===== src/rtl/sad_array.sv =====
`default_nettype none
// ============================================================================
//  Module   : sad_array
//  Function : Streams in a 4x4 current block and a 7x7 search window, then
//             computes all 16 candidate SADs in parallel over 16 cycles.
//  Revision : 1.0 - initial release
// ============================================================================
module sad_array #(
   parameter int PIX_W = 8,
   parameter int SUM_W = 12
) (
   input  logic             clk,
   input  logic             rst,
   input  logic             in_valid,
   output logic             in_ready,
   input  logic [PIX_W-1:0] in_pixel,
   output logic [SUM_W-1:0] sum0,
   output logic [SUM_W-1:0] sum1,
   output logic [SUM_W-1:0] sum2,
   output logic [SUM_W-1:0] sum3,
   output logic [SUM_W-1:0] sum4,
   output logic [SUM_W-1:0] sum5,
   output logic [SUM_W-1:0] sum6,
   output logic [SUM_W-1:0] sum7,
   output logic [SUM_W-1:0] sum8,
   output logic [SUM_W-1:0] sum9,
   output logic [SUM_W-1:0] sum10,
   output logic [SUM_W-1:0] sum11,
   output logic [SUM_W-1:0] sum12,
   output logic [SUM_W-1:0] sum13,
   output logic [SUM_W-1:0] sum14,
   output logic [SUM_W-1:0] sum15,
   output logic             sum_valid,
   output logic             busy
);

   typedef enum logic [1:0] {
      S_LOAD_CUR = 2'd0,
      S_LOAD_WIN = 2'd1,
      S_CALC     = 2'd2,
      S_DONE     = 2'd3
   } state_t;

   localparam logic [3:0] c_last_cur = 4'd15;
   localparam logic [5:0] c_last_win = 6'd48;
   localparam logic [3:0] c_last_p   = 4'd15;

   state_t           r_state;
   state_t           w_state_nxt;
   logic [3:0]       r_cur_cnt;
   logic [5:0]       r_win_cnt;
   logic [3:0]       r_p;
   logic             r_sum_valid;
   logic [PIX_W-1:0] r_cur [0:15];
   logic [PIX_W-1:0] r_win [0:48];
   logic             w_xfer;
   logic             w_win_done;
   logic             w_calc_last;
   logic [PIX_W-1:0] w_cur_pix;

   assign w_xfer      = in_valid && in_ready;
   assign w_win_done  = w_xfer && (r_state == S_LOAD_WIN) && (r_win_cnt == c_last_win);
   assign w_calc_last = (r_state == S_CALC) && (r_p == c_last_p);
   assign w_cur_pix   = r_cur[r_p];

   always_comb begin
      w_state_nxt = r_state;
      in_ready    = 1'b0;
      busy        = 1'b0;
      case (r_state)
         S_LOAD_CUR: begin
            in_ready = !rst;
            if (w_xfer && (r_cur_cnt == c_last_cur))
               w_state_nxt = S_LOAD_WIN;
         end
         S_LOAD_WIN: begin
            in_ready = !rst;
            if (w_win_done)
               w_state_nxt = S_CALC;
         end
         S_CALC: begin
            busy = 1'b1;
            if (r_p == c_last_p)
               w_state_nxt = S_DONE;
         end
         S_DONE: begin
            busy        = 1'b1;
            w_state_nxt = S_LOAD_CUR;
         end
         default: w_state_nxt = S_LOAD_CUR;
      endcase
   end

   always_ff @(posedge clk) begin
      if (rst) begin
         r_state     <= S_LOAD_CUR;
         r_cur_cnt   <= '0;
         r_win_cnt   <= '0;
         r_p         <= '0;
         r_sum_valid <= 1'b0;
      end else begin
         r_state     <= w_state_nxt;
         r_sum_valid <= (w_state_nxt == S_DONE);
         if (w_xfer && (r_state == S_LOAD_CUR))
            r_cur_cnt <= r_cur_cnt + 4'd1;
         if (w_xfer && (r_state == S_LOAD_WIN))
            r_win_cnt <= w_win_done ? 6'd0 : r_win_cnt + 6'd1;
         if (w_win_done)
            r_p <= '0;
         else if (r_state == S_CALC)
            r_p <= r_p + 4'd1;
      end
   end

   // Pixel buffers carry no reset: stale content is always overwritten before use.
   always_ff @(posedge clk) begin
      if (w_xfer && (r_state == S_LOAD_CUR))
         r_cur[r_cur_cnt] <= in_pixel;
      if (w_xfer && (r_state == S_LOAD_WIN))
         r_win[r_win_cnt] <= in_pixel;
   end

   for (genvar k = 0; k < 16; k++) begin : g_pe
      localparam int DY = k / 4;
      localparam int DX = k % 4;
      logic [5:0]       w_idx;
      logic [PIX_W-1:0] w_win_pix;
      logic [PIX_W-1:0] w_diff;
      logic [SUM_W-1:0] w_add;
      logic [SUM_W-1:0] r_acc;
      logic [SUM_W-1:0] r_sum;

      assign w_idx     = 6'(7 * (int'(r_p[3:2]) + DY) + int'(r_p[1:0]) + DX);
      assign w_win_pix = r_win[w_idx];
      assign w_diff    = (w_cur_pix >= w_win_pix) ? (w_cur_pix - w_win_pix)
                                                  : (w_win_pix - w_cur_pix);
      assign w_add     = r_acc + SUM_W'(w_diff);

      always_ff @(posedge clk) begin
         if (rst) begin
            r_acc <= '0;
            r_sum <= '0;
         end else if (w_win_done) begin
            r_acc <= '0;
         end else if (r_state == S_CALC) begin
            r_acc <= w_add;
            if (w_calc_last)
               r_sum <= w_add;
         end
      end
   end

   assign sum_valid = r_sum_valid;
   assign sum0  = g_pe[0].r_sum;
   assign sum1  = g_pe[1].r_sum;
   assign sum2  = g_pe[2].r_sum;
   assign sum3  = g_pe[3].r_sum;
   assign sum4  = g_pe[4].r_sum;
   assign sum5  = g_pe[5].r_sum;
   assign sum6  = g_pe[6].r_sum;
   assign sum7  = g_pe[7].r_sum;
   assign sum8  = g_pe[8].r_sum;
   assign sum9  = g_pe[9].r_sum;
   assign sum10 = g_pe[10].r_sum;
   assign sum11 = g_pe[11].r_sum;
   assign sum12 = g_pe[12].r_sum;
   assign sum13 = g_pe[13].r_sum;
   assign sum14 = g_pe[14].r_sum;
   assign sum15 = g_pe[15].r_sum;

endmodule
`default_nettype wire

===== config.mk =====
export PLATFORM = ihp-sg13g2
export DESIGN_NAME = sad_array
export DESIGN_NICKNAME = d
export VERILOG_FILES = /design/src/rtl/sad_array.sv
export SDC_FILE = /design/constraint.sdc
export NUM_CORES = 2
export LEC_CHECK = 0
export ABC_AREA = 1
export BUFFER_PORTS_ARGS = -buffer_cell sg13g2_buf_2
export CAP_MARGIN = 20
export CELL_PAD_IN_SITES_DETAIL_PLACEMENT = 1
export CELL_PAD_IN_SITES_GLOBAL_PLACEMENT = 1
export CORE_ASPECT_RATIO = 1.25
export CORE_MARGIN = 25
export CORE_UTILIZATION = 50
export CTS_BUF_LIST = sg13g2_buf_8
export CTS_CLUSTER_DIAMETER = 150
export DETAILED_ROUTE_END_ITERATION = 6
export PLACE_DENSITY = 0.87
export SETUP_SLACK_MARGIN = 0.05
export SYNTH_ARGS = -nofsm -noshare
export SYNTH_HDL_FRONTEND = slang
export SYNTH_SLANG_ARGS = --single-unit

===== constraint.sdc =====
create_clock -name clk -period 4.1 [get_ports clk]
set_input_delay 0.82 -clock clk [delete_from_list [all_inputs] [get_ports clk]]
set_output_delay 0.82 -clock clk [all_outputs]
set_load 0.03 [all_outputs]

==> reports/qor.csv <==
stage,metric,value,unit
placement,hpwl dp,335000,microns
detailed_routing,Metal4 routed WL,96600,microns
clock_network,Root Driver,buf_8,
worst_setup_path,Worst Setup Start Kind,register,
sta,ratio of final minimum period to clock period,122,%
outcome,failing checks,"max-fanout violations, negative setup slack",
sta,fin worst setup slack,-920,ps
detailed_routing,DR iter-0 viols,11007,
sta,fmax,199,MHz
synthesis,XOR/XNOR Fraction of Synth Area,3.08,%
detailed_routing,WL Metal3,173000,microns
synthesis,sequential fraction of the synthesis area,36.4,%
worst_setup_path,Worst R2R End,sum9[10],
global_route,largest net degree at the start of global routing,17,
detailed_routing,number of detailed-route iterations in the first pass,6,
worst_setup_path,max incr delay on CP,280,ps
min_path,Hold Startpoint,r_cur[9][7],
worst_setup_path,Critical Path Slowest Stage Cell,nand3_1,
cells_and_area,Multi-input gate area,65000,sq um
placement,placed instance count,11824,
synthesis,Mapped Cells,9660,
worst_setup_path,arrival time worst endpoint,5380,ps
die,core area,248000,sq um
placement,Worst Setup Slack post-DPL,-226,ps
cells_and_area,share of cells above drive strength 1,13.6,%
cells_and_area,largest reg by FF count,r_win,
sta,max-fanout violation count,1,
cells_and_area,Final Util,60.0,%
global_route,gr usage total,17.8,%
min_path,Hold Path Class,reg2reg,
clock_network,total CTS buffers,165,
min_path,hold endpoint,r_cur[9][7],
worst_setup_path,"most used cell, CP",nand2_2,
synthesis,Synth area leaders,"dfrbpq_1 36%, nand2_1 13%, o21ai_1 12%",
worst_setup_path,WP data required,4460,ps
clock_network,clock sinks,925,
flow_run,max-cap viol count,0,
synthesis,Yosys reg bits,925,
die,row count,147,
synthesis,multiplexer share of the synthesized area,0.437,%
sta,setup TNS,-77070,ps
detailed_routing,Vias per Instance,7.10,
sta,RSZ-0062 raised after global routing,yes,
clock_network,clk buf depth,4,
detailed_routing,antenna-violating nets left,0,
die,die width,496,microns
cells_and_area,nets,12559,
power,PwrDens,148,nW/um^2
detailed_routing,routed wire length per instance,39.2,microns
synthesis,Unique masters post-synth,40,
die,die area,302000,sq um
worst_setup_path,R2R Setup Slk,-920,ps
power,Peak VDD IR,9.98,mV
cells_and_area,Largest register FFs,392,
global_route,GR Overflow Total,0,
synthesis,Syn Area/Cell,12.9,sq um
min_path,Hold Path Stages,2,
detailed_routing,final wirelength,492000,microns
cells_and_area,Area Growth Syn to Fin,19.4,%
synthesis,largest area contributor in the netlist,dfrbpq_1,
cells_and_area,Antenna diodes,0,
sta,"Setup violations, final",241,
die,Initial Util,50.3,%
die,# Taps,0,
synthesis,largest family of logic cells by synthesized area,simple AND/OR/NAND/NOR gates,
die,I/O Pins,206,
global_route,first-pass GRT wire length,617000,microns
clock_network,latest clock arrival within the worst-skew pair,510,ps
placement,port buffer count,205,
detailed_routing,# DRC,0,
sta,clk_skew,35.8,ps
sta,Tightest Pin Transition,1360,ps
sta,Final Hold Fails,0,
synthesis,post-synthesis compound-gate area fraction,19.1,%
global_route,antenna violations before repair,1,
placement,RD Place Congestion,0.683,
clock_network,clk slew on worst S/H paths,40,ps
worst_setup_path,critical path class,reg2reg,
worst_setup_path,worst-path fanout max,8,
synthesis,Yosys warnings,1,
sta,max-slew violation count,0,
outcome,outcome,"finished, violations left",
cells_and_area,Fillers,18647,
sta,Period minus WS final,5020,ps
synthesis,top-area cell type share of the netlist area,36.4,%
global_route,vias in the first global route,76856,
worst_setup_path,worst reg-to-reg path cell count,41,
worst_setup_path,Worst setup EP type,register,
sta,Slew HR,45.6,%
synthesis,Simple-Gate Fraction of Synth Area,28.2,%
cells_and_area,biggest regs,"r_win x392, g_pe.r_acc x192, r_cur x128",
clock_network,H-tree levels,5,
cells_and_area,register area,45300,sq um
worst_setup_path,RR Startpoint,r_p[3],
clock_network,TritonCTS clock tree,built,
worst_setup_path,Crit. Startpoint,r_p[3],
detailed_routing,routed via count,89132,
power,Leakage,5.33,uW
die,die height,608,microns
synthesis,mapped cell area,125000,sq um
detailed_routing,WL Metal2,219000,microns
cells_and_area,post-route non-filler standard cell count,12560,
power,Total Power Consumption,22000,uW
[final cells by class]
type / count / share of cell area [%]
inverters: 635 / 2.45
clock inverters: 2 / 0.00854
tie cells: 925 / 4.51
flip-flops and latches: 925 / 30.5
clock buffers: 177 / 2.81
repair buffers: 2673 / 16.0
multi-input cells: 7223 / 43.7
[layer usage]
metal	up-vias	track usage [%]	part of all wire, %
Metal1	37153	-	-
Metal2	42449	44.4	45
Metal3	9053	23.4	35
Metal4	477	5.70	20
Metal5	-	0.0506	0.71
[power breakdown]
part           internal [uW]  total [uW]  switching [uW]
clock network           3190        5890            2690
logic                   1380        3890            2510
registers              12200       12300            21.4
[what timing repair did]
action,4_1_cts,5_1_grt
hold buffers,0,0
gates resized for setup,156,600
pin swaps,138,419
setup buffers,188,405
endpoints found under the setup margin,150,258
[critical path, delay by kind of cell, from the launching register on]
family	cells	cell delay, ps
buffers and inverters	9	1090
and+or+nand+nor	26	2700
AOI/OAI and AO/OA	4	520
xor gates and xnor gates	2	350
DFF	1	210
[through the flow]
step / hold WS (ps) / cell area [sq um]
CTS: 290 / 143000
global placement: 276 / 137000
finish: 289 / 149000
global route: 305 / 149000
floorplan: 266 / 131000
detailed placement: 280 / 137000
[worst max-delay path by stage]
stage                               endpoint
after floorplan           g_pe[12].r_acc[10]
after global placement             sum14[11]
after detailed placement  g_pe[11].r_acc[10]
after CTS                 g_pe[11].r_acc[11]
after global routing                sum9[10]
final                               sum9[10]
[cells by family after synthesis]
| group | count (synthesis) |
|---|---|
| and+or+nand+nor | 4354 |
| AOI/OAI and AO/OA | 2575 |
| buffers and inverters | 1511 |
| DFF | 925 |
| xor gates and xnor gates | 264 |
| muxes | 30 |
| other | 1 |
[Yosys cell counts, drive strengths merged]
| cell type | number |
|---|---|
| tiehi | 1 |
| nor2 | 547 |
| and3 | 7 |
| nor4 | 6 |
| inv | 635 |
| mux2 | 30 |
| a22oi | 63 |
| nor3 | 51 |
| nand3b | 17 |
| nand3 | 705 |
| xor2 | 88 |
| xnor2 | 176 |
| nand4 | 33 |
| buf | 873 |
| nand2 | 2533 |
| nor2b | 76 |
| a21oi | 750 |
| and2 | 40 |
| a221oi | 14 |
| dlygate4sd2 | 3 |
| o21ai | 1692 |
| nand2b | 302 |
| dfrbpq | 925 |
| a21o | 56 |
| or2 | 37 |
[placed cells by master, fill, tap and decap left out, types with 111 or more instances in the layout]
| cell | count |
|---|---|
| nand2_1 | 2114 |
| buf_1 | 1895 |
| o21ai_1 | 1692 |
| tiehi | 925 |
| dfrbpq_1 | 919 |
| nand3_1 | 705 |
| a21oi_1 | 647 |
| inv_1 | 591 |
| buf_2 | 522 |
| nor2_1 | 436 |
| nand2_2 | 419 |
| buf_8 | 302 |
| nand2b_1 | 277 |
| xnor2_1 | 176 |
| buf_4 | 115 |
| nor2_2 | 111 |
Power figures use the tool's default switching activity.
